File: src/rtl/gc_poll_scheduler.sv
// GameCube controller scheduler: probe/origin bring-up, periodic polling,
// retry/disconnect handling with backoff, and rumble request insertion.
module gc_poll_scheduler #(
  parameter int unsigned POLL_PERIOD    = 1_000_000,
  parameter int unsigned RETRY_LIMIT    = 3,
  parameter int unsigned BACKOFF_CYCLES = 5_000_000,
  parameter int unsigned RSP_WATCHDOG   = 20_000
) (
  input  logic        clk,
  input  logic        reset,
  input  logic        enable,
  input  logic        rumble,
  output logic        cmd_valid,
  input  logic        cmd_ready,
  output logic [23:0] cmd_data,
  output logic [1:0]  cmd_len,
  output logic [3:0]  rsp_len,
  input  logic        rsp_valid,
  input  logic        rsp_timeout,
  input  logic [79:0] rsp_data,
  output logic [63:0] pad_state,
  output logic        pad_valid,
  output logic [15:0] origin_xy,
  output logic        connected,
  output logic [7:0]  err_count
);

  localparam int unsigned TICK_W = $clog2(POLL_PERIOD + 1);
  localparam int unsigned BO_W   = $clog2(BACKOFF_CYCLES + 1);
  localparam int unsigned WD_W   = $clog2(RSP_WATCHDOG + 1);

  typedef enum logic [3:0] {
    S_IDLE, S_PROBE_ISSUE, S_PROBE_WAIT, S_ORIGIN_ISSUE, S_ORIGIN_WAIT,
    S_POLL_WAIT_TICK, S_POLL_ISSUE, S_POLL_WAIT, S_BACKOFF
  } state_t;

  state_t              r_state, w_state_n;
  logic [TICK_W-1:0]   r_tick_cnt, w_tick_cnt_n;
  logic                r_tick_pend, w_tick_pend_n;
  logic [3:0]          r_fail_cnt, w_fail_cnt_n;
  logic [WD_W-1:0]     r_wd_cnt, w_wd_cnt_n;
  logic [BO_W-1:0]     r_bo_cnt, w_bo_cnt_n;
  logic                r_cmd_valid, w_cmd_valid_n;
  logic [23:0]         r_cmd_data, w_cmd_data_n;
  logic [1:0]          r_cmd_len, w_cmd_len_n;
  logic [3:0]          r_rsp_len, w_rsp_len_n;
  logic [63:0]         r_pad_state, w_pad_state_n;
  logic                r_pad_valid, w_pad_valid_n;
  logic [15:0]         r_origin_xy, w_origin_xy_n;
  logic                r_connected, w_connected_n;
  logic [7:0]          r_err_count, w_err_count_n;
  logic                w_err_inc;

  logic w_tick, w_wd_exp, w_got, w_fail, w_xfer;
  logic w_unused;

  assign w_tick   = (r_tick_cnt == TICK_W'(POLL_PERIOD - 1));
  assign w_wd_exp = (r_wd_cnt == WD_W'(RSP_WATCHDOG - 1));
  // Timeout beats a same-cycle reply; watchdog only fires when nothing arrived.
  assign w_got    = rsp_valid & ~rsp_timeout;
  assign w_fail   = rsp_timeout | (~rsp_valid & w_wd_exp);
  assign w_xfer   = r_cmd_valid & cmd_ready;
  assign w_unused = ^rsp_data[79:64];

  always_ff @(posedge clk or posedge reset) begin
    if (reset) begin
      r_state     <= S_IDLE;
      r_tick_cnt  <= '0;
      r_tick_pend <= 1'b0;
      r_fail_cnt  <= '0;
      r_wd_cnt    <= '0;
      r_bo_cnt    <= '0;
      r_cmd_valid <= 1'b0;
      r_cmd_data  <= '0;
      r_cmd_len   <= '0;
      r_rsp_len   <= '0;
      r_pad_state <= '0;
      r_pad_valid <= 1'b0;
      r_origin_xy <= '0;
      r_connected <= 1'b0;
      r_err_count <= '0;
    end else begin
      r_state     <= w_state_n;
      r_tick_cnt  <= w_tick_cnt_n;
      r_tick_pend <= w_tick_pend_n;
      r_fail_cnt  <= w_fail_cnt_n;
      r_wd_cnt    <= w_wd_cnt_n;
      r_bo_cnt    <= w_bo_cnt_n;
      r_cmd_valid <= w_cmd_valid_n;
      r_cmd_data  <= w_cmd_data_n;
      r_cmd_len   <= w_cmd_len_n;
      r_rsp_len   <= w_rsp_len_n;
      r_pad_state <= w_pad_state_n;
      r_pad_valid <= w_pad_valid_n;
      r_origin_xy <= w_origin_xy_n;
      r_connected <= w_connected_n;
      r_err_count <= w_err_count_n;
    end
  end

  always_comb begin
    w_state_n     = r_state;
    w_tick_cnt_n  = w_tick ? '0 : r_tick_cnt + TICK_W'(1);
    w_tick_pend_n = r_tick_pend | w_tick;
    w_fail_cnt_n  = r_fail_cnt;
    w_wd_cnt_n    = r_wd_cnt;
    w_bo_cnt_n    = r_bo_cnt;
    w_cmd_valid_n = r_cmd_valid;
    w_cmd_data_n  = r_cmd_data;
    w_cmd_len_n   = r_cmd_len;
    w_rsp_len_n   = r_rsp_len;
    w_pad_state_n = r_pad_state;
    w_pad_valid_n = 1'b0;
    w_origin_xy_n = r_origin_xy;
    w_connected_n = r_connected;
    w_err_count_n = r_err_count;
    w_err_inc     = 1'b0;

    case (r_state)
      S_IDLE: if (enable) begin
        w_state_n     = S_PROBE_ISSUE;
        w_cmd_valid_n = 1'b1;
        w_cmd_data_n  = 24'h000000;
        w_cmd_len_n   = 2'd1;
        w_rsp_len_n   = 4'd3;
      end
      S_PROBE_ISSUE, S_ORIGIN_ISSUE, S_POLL_ISSUE: if (w_xfer) begin
        w_cmd_valid_n = 1'b0;
        w_wd_cnt_n    = '0;
        w_state_n     = (r_state == S_PROBE_ISSUE)  ? S_PROBE_WAIT :
                        (r_state == S_ORIGIN_ISSUE) ? S_ORIGIN_WAIT : S_POLL_WAIT;
      end
      S_PROBE_WAIT: begin
        w_wd_cnt_n = r_wd_cnt + WD_W'(1);
        if (w_got && rsp_data[23:16] == 8'h09) begin
          w_state_n     = S_ORIGIN_ISSUE;
          w_cmd_valid_n = 1'b1;
          w_cmd_data_n  = 24'h410000;
          w_cmd_len_n   = 2'd1;
          w_rsp_len_n   = 4'd10;
        end else if (w_got || w_fail) begin
          w_err_inc  = 1'b1;
          w_bo_cnt_n = '0;
          w_state_n  = S_BACKOFF;
        end
      end
      S_ORIGIN_WAIT: begin
        w_wd_cnt_n = r_wd_cnt + WD_W'(1);
        if (w_got) begin
          w_origin_xy_n = rsp_data[63:48];
          w_connected_n = 1'b1;
          w_fail_cnt_n  = '0;
          w_state_n     = S_POLL_WAIT_TICK;
        end else if (w_fail) begin
          w_err_inc  = 1'b1;
          w_bo_cnt_n = '0;
          w_state_n  = S_BACKOFF;
        end
      end
      S_POLL_WAIT_TICK: begin
        if (!enable) begin
          w_connected_n = 1'b0;
          w_state_n     = S_IDLE;
        end else if (r_tick_pend) begin
          // A tick landing in the consuming cycle stays pending.
          w_tick_pend_n = w_tick;
          w_state_n     = S_POLL_ISSUE;
          w_cmd_valid_n = 1'b1;
          w_cmd_data_n  = {8'h40, 8'h03, 7'b0, rumble};
          w_cmd_len_n   = 2'd3;
          w_rsp_len_n   = 4'd8;
        end
      end
      S_POLL_WAIT: begin
        w_wd_cnt_n = r_wd_cnt + WD_W'(1);
        if (w_got && rsp_data[55]) begin
          w_pad_state_n = rsp_data[63:0];
          w_pad_valid_n = 1'b1;
          w_fail_cnt_n  = '0;
          w_state_n     = S_POLL_WAIT_TICK;
        end else if (w_got || w_fail) begin
          w_err_inc = 1'b1;
          if (r_fail_cnt + 4'd1 >= 4'(RETRY_LIMIT)) begin
            w_connected_n = 1'b0;
            w_fail_cnt_n  = '0;
            w_bo_cnt_n    = '0;
            w_state_n     = S_BACKOFF;
          end else begin
            w_fail_cnt_n = r_fail_cnt + 4'd1;
            w_state_n    = S_POLL_WAIT_TICK;
          end
        end
      end
      S_BACKOFF: begin
        if (r_bo_cnt == BO_W'(BACKOFF_CYCLES - 1)) w_state_n = S_IDLE;
        else w_bo_cnt_n = r_bo_cnt + BO_W'(1);
      end
      default: w_state_n = S_IDLE;
    endcase

    if (w_err_inc && r_err_count != 8'hFF) w_err_count_n = r_err_count + 8'd1;
  end

  assign cmd_valid = r_cmd_valid;
  assign cmd_data  = r_cmd_data;
  assign cmd_len   = r_cmd_len;
  assign rsp_len   = r_rsp_len;
  assign pad_state = r_pad_state;
  assign pad_valid = r_pad_valid;
  assign origin_xy = r_origin_xy;
  assign connected = r_connected;
  assign err_count = r_err_count;

endmodule

File: config.mk
export PLATFORM = asap7
export DESIGN_NAME = gc_poll_scheduler
export DESIGN_NICKNAME = d
export VERILOG_FILES = /design/src/rtl/gc_poll_scheduler.sv
export SDC_FILE = /design/constraint.sdc
export NUM_CORES = 1
export LEC_CHECK = 0
export BUFFER_PORTS_ARGS = -buffer_cell BUFx2_ASAP7_75t_R
export CAP_MARGIN = 30
export CORE_MARGIN = 1
export CORE_UTILIZATION = 41
export CORNER = TC
export DETAILED_ROUTE_END_ITERATION = 8
export GPL_ROUTABILITY_DRIVEN = 0
export PLACE_DENSITY_LB_ADDON = 0.15
export SETUP_SLACK_MARGIN = 40.0
export SLEW_MARGIN = 5
export SYNTH_ARGS = -nofsm -noshare
export SYNTH_HDL_FRONTEND = slang
export SYNTH_SLANG_ARGS = --single-unit
File: constraint.sdc
# times in ps, capacitances in fF
create_clock -name clk -period 600 [get_ports clk]
set_input_delay 90 -clock clk [delete_from_list [all_inputs] [get_ports clk]]
set_output_delay 90 -clock clk [all_outputs]
set_load 2 [all_outputs]
Word level (Yosys, flattened, before mapping)
Index checks and enable logic that the tools add are counted.
{"block": "word_totals", "register_bits": 188, "input_bits": 87, "wordCells": 153}
{"block": "classes", "addsub": 5, "n_lt_le_gt_ge": 1, "n_eq_ne": 33, "mux": 70, "n_bitwise": 7, "n_reduce_logical": 22}
{"cell": "$mux W23", "count": 8}
{"cell": "$mux W24", "count": 4}
{"cell": "$pmux W23 S4", "count": 1}
{"cell": "$mux W4", "count": 20}
{"cell": "$pmux W24 S3", "count": 1}
{"cell": "$ne A2 B2 Y1 const B", "count": 16}
{"cell": "$pmux W15 S2", "count": 1}
{"cell": "$pmux W4 S7", "count": 1}
{"cell": "$add A23 B1 Y23 const B", "count": 1}
{"cell": "$eq A23 B23 Y1 const B", "count": 1}
{"cell": "$add A20 B1 Y20 const B", "count": 1}
{"cell": "$eq A20 B20 Y1 const B", "count": 1}
{"cell": "$mux W1", "count": 20}
{"cell": "$mux W20", "count": 1}
{"cell": "$eq A4 B3 Y1 const B", "count": 4}
{"cell": "$add A15 B1 Y15 const B", "count": 1}
{"cell": "$eq A15 B15 Y1 const B", "count": 1}
{"cell": "$mux W15", "count": 1}
{"cell": "$ne A3 B3 Y1 const B", "count": 4}
{"cell": "$pmux W4 S3", "count": 1}
{"cell": "$reduce_and A6 Y1", "count": 2}
{"cell": "$mux W2", "count": 5}
{"cell": "$reduce_and A9 Y1", "count": 1}
{"cell": "$add A8 B1 Y8 const B", "count": 1}
{"cell": "other kinds (26)", "count": 40}

Depth between registers and ports, before layout
Gate-level depths: netlist (run 1).
{"block": "depth", "depth_word": 8, "depth_mapped": 10, "mapped_depth_nobuf": 8}

Worst setup path before layout (run 1)
OpenSTA, ideal clock, no wires.
{"block": "synth_timing", "path_kind": "reg-to-reg", "startpoint": "reg r_bo_cnt[2]", "endpoint": "reg r_bo_cnt[22]", "setup_time_ps": 8.4, "arrival_ps": 380.9, "required_ps": 591.6, "path_slack_ps": 210.7, "stages_incl_launch_ff": 8, "path_buffers": 0, "period_less_slack_ps": 389.3, "cell_sequence": "DFFASRHQNx1 -> OR5x1 -> OR4x1 -> OR5x1 -> OR3x1 -> OR3x1 -> AO21x1 -> AO22x2"}
{"block": "synth_via", "elab_chain_len": 3}
{"element": "start: declaration", "line": "42", "rtl": "logic [BO_W-1:0] r_bo_cnt, w_bo_cnt_n;"}
{"element": "start signal: assignment", "line": "88", "rtl": "r_bo_cnt <= w_bo_cnt_n;"}
{"element": "$add A23 B1 Y23 / $eq A23 B23 Y1 (equally long branches)", "line": "196, 195"}
{"element": "$mux W23 / $ne A2 B2 Y1 (equally long branches)"}
{"element": "$pmux W23 S4 / $reduce_and A9 Y1 (equally long branches)"}
Several ways; a longest one is shown, not always the timed one. The select of a mux whose other input is x is not followed.
A chain may end at the register's enable or synchronous reset.

Worst setup path in the final report (run 1)
{"block": "layout_timing", "startpoint": "reg r_state[1]", "endpoint": "reg r_state[0]"}
{"block": "layout_via", "elab_chain_len": 5}
{"element": "start: declaration", "line": "37", "rtl": "state_t r_state, w_state_n;"}
{"element": "start signal: assignment", "line": "83", "rtl": "r_state <= w_state_n;"}
{"element": "$eq A4 B2 Y1", "line": "119, 131"}
{"element": "$mux W2", "line": "131", "rtl": "(r_state == S_ORIGIN_ISSUE) ? S_ORIGIN_WAIT : S_POLL_WAIT;"}
{"element": "$mux W3", "line": "130", "rtl": "w_state_n = (r_state == S_PROBE_ISSUE) ? S_PROBE_WAIT :"}
{"element": "$mux W4", "line": "127", "rtl": "S_PROBE_ISSUE, S_ORIGIN_ISSUE, S_POLL_ISSUE: if (w_xfer) begin"}
{"element": "$pmux W4 S7", "line": "119", "rtl": "case (r_state)"}
Several ways; a longest one is shown, not always the timed one. The select of a mux whose other input is x is not followed.

==> impl_metrics.env, run 1 <==
export IMPL_synth_warnings=1
export IMPL_fin_nets=1251
export IMPL_crit_fanout=19
export IMPL_core_rowCount=62
export IMPL_syn_to_final_growth_pct=21.17
export IMPL_post_drt_via_cell_ratio=6.593
export IMPL_grt_overflow=0
export IMPL_netlist_cell_type_count=30
export IMPL_cp_end_kind="flip-flop"
export IMPL_grt_pass1_vias=7608
export IMPL_cpPeakStageDelay_ps=94
export IMPL_syn_area_per_cell_um2=0.1407
export IMPL_critical_path_arrival_ps=527
export IMPL_clk_path_buf_depth=2
export IMPL_p_sw_frac=0.2964
export IMPL_pwr_density_cell_nw_per_um2=3337
export IMPL_slew_violations=0
export IMPL_synthFlopType="DFFASRHQNx1"
export IMPL_cp_top_family="simple AND/OR/NAND/NOR gates"
export IMPL_m3_length_mm=1.157
export IMPL_cts_buffers=17
export IMPL_leakagePower_nw=119.7
export IMPL_cp_data_required_time_ps=677
export IMPL_async_flop_share=1.000
export IMPL_finalSetupTns_ps=0
export IMPL_diodes=0
export IMPL_fmax_ghz=2.224
export IMPL_irDropWorstVdd_mv=1.751
export IMPL_grt_pass1_wl_mm=3.993
export IMPL_crit_type="flip-flop to flip-flop"
export IMPL_cp_num_cells=6
export IMPL_cp_start_kind="flip-flop"
export IMPL_routed_wirelength_mm=2.574
export IMPL_wl_m4_um=281
export IMPL_insertion_delay_ps=87
export IMPL_r2r_start="r_state[1]$_DFFE_PP0P_"
export IMPL_total_power_w=0.0004820
export IMPL_coreArea_um2=284.7
export IMPL_cts_hold_buf=0
export IMPL_synth_area_um2=119.2
export IMPL_tightestPinTransition_ps=216.7
export IMPL_multi_input_area_um2=46.22
export IMPL_status="completed"
export IMPL_drive_gt1_frac=0.3127
export IMPL_r2r_slack_ps=150
export IMPL_clkTransAtPathRegs_ps=18
export IMPL_min_period_ps=449.6
export IMPL_drt_iter0_markers=286
export IMPL_holdWs_ps=25.53
export IMPL_max_slew_margin=0.3229
export IMPL_regToRegEndpoint="r_state[0]$_DFFE_PP0P_"
export IMPL_port_buffers=171
export IMPL_die_h_um=19.05
export IMPL_synth_top_area_cell="DFFASRHQNx1"
export IMPL_pwr_share_clk=0.556
export IMPL_crit_top_cell="OR4x1"
export IMPL_die_area_um2=362.9
export IMPL_crit_path_top_delay_cell="DFFASRHQNx1"
export IMPL_syn_inst=847
export IMPL_wl_m2_mm=1.023
export IMPL_hold_class="input port to flip-flop"
export IMPL_pwr_share_seq=0.383
export IMPL_skew_ps=7.576
export IMPL_max_cap_viol_count=0
export IMPL_numClockSinks=163
export IMPL_cp_cell_sequence="INVx1 > OR3x1 > AOI21x1 > OR4x1 > OR4x1 > AND2x2"
export IMPL_ios=208
export IMPL_vias=8577
export IMPL_cts_root_buf="BUFx4"
export IMPL_drtPass1Iterations=4
export IMPL_setup_worst_path_start="r_state[1]$_DFFE_PP0P_"
export IMPL_grt_max_degree=83
export IMPL_cts_setup_buffers=0
export IMPL_power_internal_w=0.0003391
export IMPL_register_area_um2=61.79
export IMPL_die_w_um=19.05
export IMPL_fin_crit_sh=0.7493
export IMPL_grt_use_total=0.08572
export IMPL_crit_end="r_state[0]$_DFFE_PP0P_"
export IMPL_p_switching_w=0.0001429
export IMPL_cts_max_level=4
export IMPL_reg2reg_depth=6
export IMPL_ys_seq_area_frac=0.5183
export IMPL_synth_area_leaders="DFFASRHQNx1, AO21x1, OA21x2"
export IMPL_ys_ff_latch=163
export IMPL_post_cts_resized=0
export IMPL_fin_util=0.5073
export IMPL_netlist_area_leader_share=0.5183
export IMPL_cts_tree="done"
export IMPL_combPwrFrac=0.061
export IMPL_start_util=0.4186
export IMPL_wl_per_cell_um=1.978
export IMPL_n_fill_cell=1598
export IMPL_dp_hpwl_mm=1.808
export IMPL_rsz0062_at_grt="no"
export IMPL_drc=0
export IMPL_ant_nets=0
export IMPL_crit_buf_inv=1
export IMPL_setup_violations=0
export IMPL_hold_viol_final=0
cells by family after synthesis:
group,Yosys count,synth area share
AND/OR/NAND/NOR,185,0.1442
flip-flops,163,0.5183
XOR/XNOR,21,0.02825
AO/OA/AOI/OAI,262,0.2153
other,2,0.0007339
buffers and inverters,214,0.09320
state kept, by name (all words and copies together), names as in the netlist, 2 cells and up:
signal / count
cmd_data: 4
r_fail_cnt: 2
rsp_len: 2
r_bo_cnt: 23
err_count: 8
r_state: 4
r_tick_cnt: 20
r_wd_cnt: 15
pad_state: 64
origin_xy: 16
placed cells by master (no fill, tap or decap), drive strengths merged, types with 2 or more instances in the layout:
cell and instances:
OR2 13, DFFASRHQN 163, OA211 5, OR3 28, AO22 2, XOR2 13, OA21 93, NAND2 20
AND3 38, TIELO 20, AND5 7, OAI21 21, AO32 3, INV 161, BUF 202, OR4 23
AND4 10, AND2 24, NOR2 14, OR5 6, AO21 130, AOI21 5, XNOR2 8, TIEHI 163
through the flow:
stage                     cell area (µm²)  setup WS (ps)  cells
final                               144.4          150.4   1301
after global routing                144.4          135.4   1301
after CTS                           144.4          152.2   1301
after detailed placement            139.6          129.6   1269
after global placement              139.6          132.5   1269
after floorplan                     127.1          66.53   1028
cell usage after synthesis, types with 3 or more instances:
cell and number:
INVx1 154, OR3x1 28, DFFASRHQNx1 163, OR5x1 6
XOR2x2 13, AND2x2 24, OR2x2 13, OAI21x1 21
AO21x1 130, XNOR2x2 8, BUFx2 60, AND5x1 7
OA211x2 5, NAND2x1 20, NOR2x1 14, AOI21x1 5
AND4x1 10, OR4x1 23, AO32x1 3, OA21x2 93
AND3x1 38
worst min-delay path by stage:
stage,end,depth (start not counted),start
2_1_floorplan,cmd_len[0]$_DFFE_PP0P_,1,cmd_len[0]$_DFFE_PP0P_
3_3_place_gp,cmd_len[0]$_DFFE_PP0P_,1,cmd_len[0]$_DFFE_PP0P_
3_5_place_dp,cmd_len[0]$_DFFE_PP0P_,1,cmd_len[0]$_DFFE_PP0P_
4_1_cts,pad_state[27]$_DFFE_PP0P_,2,rsp_data[27]
5_1_grt,pad_state[42]$_DFFE_PP0P_,2,rsp_data[42]
6_report,pad_state[27]$_DFFE_PP0P_,2,rsp_data[27]
power groups by stage:
| stage | clock network [W] | logic [W] | registers, W |
|---|---|---|---|
| finish | 0.000268 | 0.0000294 | 0.000185 |
| global route | 0.000282 | 0.0000317 | 0.000184 |
| CTS | 0.000273 | 0.0000293 | 0.000185 |
| detailed placement | 0 | 0.0000291 | 0.000189 |
| global placement | 0 | 0.0000291 | 0.000189 |
| floorplan | 0 | 0.0000201 | 0.000190 |
final cells by class:
type	instances	area share
clock inverter	7	0.004038
tie	183	0.05542
clock buffer	25	0.02968
sequential	163	0.4278
tap	124	0.02503
timing repair buffer	177	0.09115
inverter	154	0.04694
multi-input combinational	468	0.3200
layer usage:
layer  GRT usage  part of all wire  vias up
M5       0.02570             0.042        2
M7             0            0.0012        -
M2        0.2143              0.40     4692
M4       0.02847              0.11      120
M6             0                 0        2
M3        0.1561              0.45      522
M1             -                 -     3239
(Power assumes the default switching activity.)
==> run 2, diff against run 1 <==
==> constraint.sdc (replaced) <==
# times in ps, capacitances in fF
create_clock -name clk -period 390 [get_ports clk]
set_input_delay 58.5 -clock clk [delete_from_list [all_inputs] [get_ports clk]]
set_output_delay 58.5 -clock clk [all_outputs]
set_load 2 [all_outputs]
==> impl_metrics.env, run 2 (synthesis results as in run 1) <==
export IMPL_drt_iter0_markers=215
export IMPL_cp_start_kind="flip-flop"
export IMPL_final_common_cell="BUFx2"
export IMPL_syn_to_final_growth_pct=28.99
export IMPL_tightestPinTransition_ps=148.3
export IMPL_cts_buffers=17
export IMPL_grt_pass1_wl_mm=4.214
export IMPL_clkTransAtPathRegs_ps=19
export IMPL_die_w_um=19.05
export IMPL_drc=0
export IMPL_die_h_um=19.05
export IMPL_dp_hpwl_mm=1.838
export IMPL_drive_gt1_frac=0.3713
export IMPL_fin_crit_sh=0.8896
export IMPL_fin_ws_ps=43.06
export IMPL_port_buffers=171
export IMPL_min_period_ps=346.9
export IMPL_drtPass1Iterations=4
export IMPL_core_rowCount=62
export IMPL_skew_ps=6.210
export IMPL_max_slew_margin=0.5364
export IMPL_register_area_um2=61.79
export IMPL_crit_type="flip-flop to flip-flop"
export IMPL_irDropWorstVdd_mv=2.574
export IMPL_hold_viol_final=0
export IMPL_hold_class="input port to flip-flop"
export IMPL_cp_top_family="simple AND/OR/NAND/NOR gates"
export IMPL_instances_no_fill=1406
export IMPL_finalSetupTns_ps=0
export IMPL_wl_per_cell_um=1.892
export IMPL_die_area_um2=362.9
export IMPL_critical_path_arrival_ps=413
export IMPL_reg2reg_depth=7
export IMPL_ant_nets=0
export IMPL_start_util=0.4186
export IMPL_insertion_delay_ps=87
export IMPL_pwr_density_cell_nw_per_um2=5008
export IMPL_cts_tree="done"
export IMPL_multi_input_area_um2=46.25
export IMPL_cp_data_required_time_ps=456
export IMPL_crit_path_top_delay_cell="DFFASRHQNx1"
export IMPL_fmax_ghz=2.882
export IMPL_dp_slack_ps=27.60
export IMPL_total_power_w=0.0007700
export IMPL_grt_overflow=0
export IMPL_diodes=0
export IMPL_routed_wirelength_mm=2.660
export IMPL_cp_end_kind="flip-flop"
export IMPL_leakagePower_nw=133.2
export IMPL_n_fill_cell=1557
export IMPL_cpPeakStageDelay_ps=77
export IMPL_dp_cells=1291
export IMPL_crit_top_cell="OR4x1"
export IMPL_mostFrequentLayoutCells="BUFx2, DFFASRHQNx1, TIEHIx1"
export IMPL_numClockSinks=163
export IMPL_hold_path_depth=3
export IMPL_largest_reg_flops=64
export IMPL_cp_num_cells=7
export IMPL_clk_path_buf_depth=2
export IMPL_grt_max_degree=66
export IMPL_stdcell_area_um2=153.8
export IMPL_setup_violations=0
export IMPL_post_drt_via_cell_ratio=6.528
export IMPL_grt_pass1_vias=8306
export IMPL_slew_violations=0
export IMPL_cts_root_buf="BUFx4"
export IMPL_status="completed"
export IMPL_coreArea_um2=284.7
export IMPL_crit_buf_inv=0
export IMPL_cp_cell_sequence="NAND2x1 > OR3x1 > OR4x1 > AO32x1 > AO21x2 > OR4x1 > XNOR2x2"
export IMPL_max_cap_viol_count=0
export IMPL_rsz0062_at_grt="yes"
export IMPL_cts_max_level=4
export IMPL_placed_area_um2=141.6
export IMPL_crit_fanout=7
export IMPL_fin_nets=1356
export IMPL_vias=9178
export IMPL_grt_use_total=0.08935
export IMPL_ios=208
==> run 2: changes by cell type in the layout (fill, tap and decap cells not counted), sizes merged <==
cell / change
BUF: +98
CKINVDC: +3
INV: +4
==> run 2: timing repair <==
action / CTS / global route
setup buffers: 12 / 5
endpoints found under the hold margin: 79 / 17
resized for setup: 1 / 3
pin swaps: 1 / 3
endpoints found under the setup margin: 25 / 18
gates cloned: 0 / 0
hold buffers: 64 / 2
==> run 2: final timing paths <==
check	startpoint	endpoint	slack, ps
min	rsp_data[36]	pad_state[36]$_DFFE_PP0P_	11
max reg2reg	r_wd_cnt[7]$_DFFE_PP0P_	err_count[3]$_DFFE_PP0P_	43
max	r_wd_cnt[7]$_DFFE_PP0P_	err_count[3]$_DFFE_PP0P_	43
min reg2reg	cmd_len[0]$_DFFE_PP0P_	cmd_len[0]$_DFFE_PP0P_	56
min in group asynchronous	reset	pad_state[36]$_DFFE_PP0P_	16
max in group asynchronous	reset	r_bo_cnt[3]$_DFFE_PP0P_	257
==> run 2: worst min-delay path, delay by kind of cell <==
kind,cells,cell delay (ps)
buffers and inverters,2,32
AO/OA/AOI/OAI,1,23
==> run 2: metal layers <==
metal	up-vias	global-route usage	routed length, µm
M1	3449	-	-
M2	5056	0.2118	1028
M3	542	0.1711	1247
M4	131	0.02621	259
M5	0	0.03191	125
M6	0	0	0
M7	-	0	0
==> run 2: stage by stage <==
step           hold WS (ps)    util
2_1_floorplan         53.90       -
3_3_place_gp          56.22  0.4973
3_5_place_dp          56.78  0.4973
4_1_cts               1.372  0.5378
5_1_grt               3.966  0.5400
6_report              11.31  0.5400
==> run 2: power by group <==
group          internal (W)  leakage, nW  switching (W)
combinational     0.0000207          102      0.0000372
sequential         0.000283         24.0    0.000000556
clock              0.000212         7.18       0.000216
==> run 2: layout make-up <==
cell class,count,share of cell area
sequential,163,0.4019
clock buffer,18,0.02323
clock inverter,14,0.01365
inverter,154,0.04428
tie,183,0.05206
timing repair buffer,282,0.1406
multi-input combinational,468,0.3008
tap,124,0.02352
==> run 3, diff against run 2 <==
--- a/config.mk
+++ b/config.mk
@@ -7,8 +7,10 @@
 export LEC_CHECK = 0
 export BUFFER_PORTS_ARGS = -buffer_cell BUFx2_ASAP7_75t_R
 export CAP_MARGIN = 30
+export CELL_PAD_IN_SITES_DETAIL_PLACEMENT = 1
+export CELL_PAD_IN_SITES_GLOBAL_PLACEMENT = 1
 export CORE_MARGIN = 1
-export CORE_UTILIZATION = 41
+export CORE_UTILIZATION = 39
 export CORNER = TC
 export DETAILED_ROUTE_END_ITERATION = 8
 export GPL_ROUTABILITY_DRIVEN = 0
==> constraint.sdc (replaced) <==
# times in ps, capacitances in fF
create_clock -name clk -period 300 [get_ports clk]
set_input_delay 45 -clock clk [delete_from_list [all_inputs] [get_ports clk]]
set_output_delay 45 -clock clk [all_outputs]
set_load 2 [all_outputs]
==> impl_metrics.env, run 3 (synthesis results as in run 1) <==
export IMPL_status="finished with violations"
export IMPL_violations="setup timing"
export IMPL_mostFrequentLayoutCells="BUFx2, DFFASRHQNx1, TIEHIx1"
export IMPL_clkTransAtPathRegs_ps=20
export IMPL_grt_util_m2=0.2400
export IMPL_hold_class="input port to asynchronous set/reset pin"
export IMPL_skew_ps=7.540
export IMPL_cp_end_kind="flip-flop"
export IMPL_drive_gt1_frac=0.4820
export IMPL_numClockSinks=163
export IMPL_port_buffers=171
export IMPL_die_h_um=19.48
export IMPL_fin_crit_sh=1.174
export IMPL_fmax_ghz=2.840
export IMPL_fin_nets=1577
export IMPL_core_rowCount=64
export IMPL_post_drt_via_cell_ratio=6.366
export IMPL_diodes=0
export IMPL_dp_hpwl_mm=2.164
export IMPL_tightestPinTransition_ps=106.4
export IMPL_clk_path_buf_depth=2
export IMPL_wl_per_cell_um=2.094
export IMPL_grt_overflow=0
export IMPL_crit_type="flip-flop to flip-flop"
export IMPL_routed_wirelength_mm=3.413
export IMPL_grt_use_total=0.1065
export IMPL_max_cap_viol_count=0
export IMPL_drtPass1Iterations=3
export IMPL_pwr_density_cell_nw_per_um2=5574
export IMPL_insertion_delay_ps=87
export IMPL_grt_pass1_vias=9911
export IMPL_slew_violations=0
export IMPL_rsz0062_at_grt="yes"
export IMPL_max_slew_margin=0.6675
export IMPL_cts_max_level=4
export IMPL_drt_iter0_markers=248
export IMPL_grt_max_degree=63
export IMPL_fin_ws_ps=-52.09
export IMPL_grtUsagem4=0.02726
export IMPL_drc=0
export IMPL_final_common_cell="BUFx2"
export IMPL_syn_to_final_growth_pct=49.12
export IMPL_ios=208
export IMPL_setup_violations=98
export IMPL_die_area_um2=379.6
export IMPL_min_period_ps=352.1
export IMPL_gr_max_usage_layer="M2"
export IMPL_cp_start_kind="flip-flop"
export IMPL_irDropWorstVdd_mv=3.003
export IMPL_cts_tree="done"
export IMPL_ant_nets=0
export IMPL_vias=10380
export IMPL_m3_usage=0.2233
export IMPL_n_fill_cell=2264
export IMPL_total_power_w=0.0009908
export IMPL_leakagePower_nw=187.2
export IMPL_cp_data_required_time_ps=377
export IMPL_crit_fanout=5
export IMPL_die_w_um=19.48
export IMPL_coreArea_um2=301.4
export IMPL_largest_reg_flops=64
export IMPL_holdWs_ps=9.750
export IMPL_hold_viol_final=0
export IMPL_start_util=0.3955
export IMPL_grt_pass1_wl_mm=5.158
export IMPL_cts_root_buf="BUFx4"
export IMPL_critical_path_arrival_ps=429
export IMPL_cts_buffers=17
run 3: cell count changes in the layout (fill, tap and decap cells not counted), moves of 7 or more:
| cell | change |
|---|---|
| INVx1 | -7 |
| BUFx6f | +41 |
| BUFx3 | +109 |
| BUFx12f | +9 |
| BUFx2 | +61 |
run 3: critical path, stage by stage, from the launching register on:
cell and delay (ps):
DFFASRHQNx1 62, OR5x1 54, OR4x1 43, OR5x1 53, OR3x1 40, OR3x1 39
AO21x1 24, AO22x2 25
run 3: stage by stage:
stage | area, µm² | TNS (ps) | utilization | setup slack [ps] | cells
after global routing | 177.8 | -2139 | 0.5898 | -59.83 | 1630
after detailed placement | 151.8 | -1777 | 0.5035 | -45.70 | 1396
after global placement | 151.8 | -1396 | 0.5035 | -41.80 | 1396
after floorplan | 128.3 | -940.7 | - | -82.19 | 1028
after CTS | 174.2 | -997.4 | 0.5781 | -49.38 | 1605
final | 177.8 | -1177 | 0.5898 | -52.09 | 1630
run 3: repair_timing:
action / 4_1_cts / 5_1_grt
endpoints found under the setup margin: 153 / 159
gates resized for setup: 89 / 29
setup buffers: 34 / 21
hold buffers: 126 / 3
pin swaps: 47 / 37
cloned: 18 / 1
endpoints found under the hold margin: 116 / 3
run 3: final cells by class:
| type | count | area, µm² | area share |
|---|---|---|---|
| flip-flops and latches | 163 | 61.79 | 0.3476 |
| multi-input cells | 468 | 48.08 | 0.2705 |
| repair buffers | 503 | 44.50 | 0.2503 |
| tie cells | 183 | 8.004 | 0.04503 |
| inverters | 154 | 6.969 | 0.03921 |
| well taps | 128 | 3.732 | 0.02100 |
| clock buffers | 20 | 3.689 | 0.02075 |
| clock inverters | 11 | 0.9914 | 0.005577 |
run 3: final timing paths:
path	startpoint	cells after the start	to	slack [ps]
worst max register to register	r_bo_cnt[4]$_DFFE_PP0P_	7	r_bo_cnt[22]$_DFFE_PP0P_	-52
min in group clk	rumble	4	cmd_data[0]$_DFFE_PP0P_	10
worst max-delay path	r_bo_cnt[4]$_DFFE_PP0P_	7	r_bo_cnt[22]$_DFFE_PP0P_	-52
worst min register to register	cmd_len[0]$_DFFE_PP0P_	1	cmd_len[0]$_DFFE_PP0P_	56
max in group asynchronous	reset	5	pad_state[39]$_DFFE_PP0P_	175
worst min-delay path	reset	4	err_count[3]$_DFFE_PP0P_	10
run 3: where the power goes:
group	internal (W)	switching, W	leakage [nW]	total (W)
sequential	0.000368	0.000000562	24.0	0.000369
clock	0.000269	0.000259	6.58	0.000527
combinational	0.0000401	0.0000547	157	0.0000949
total	0.000677	0.000314	187	0.000991
run 3: layer usage:
layer | vias up | share of wire | routed length [µm]
M4 | 117 | 0.088 | 302
M6 | 0 | 0 | 0
M5 | 0 | 0.033 | 113
M1 | 3889 | - | -
M3 | 571 | 0.51 | 1739
M7 | - | 0 | 0
M2 | 5800 | 0.37 | 1258
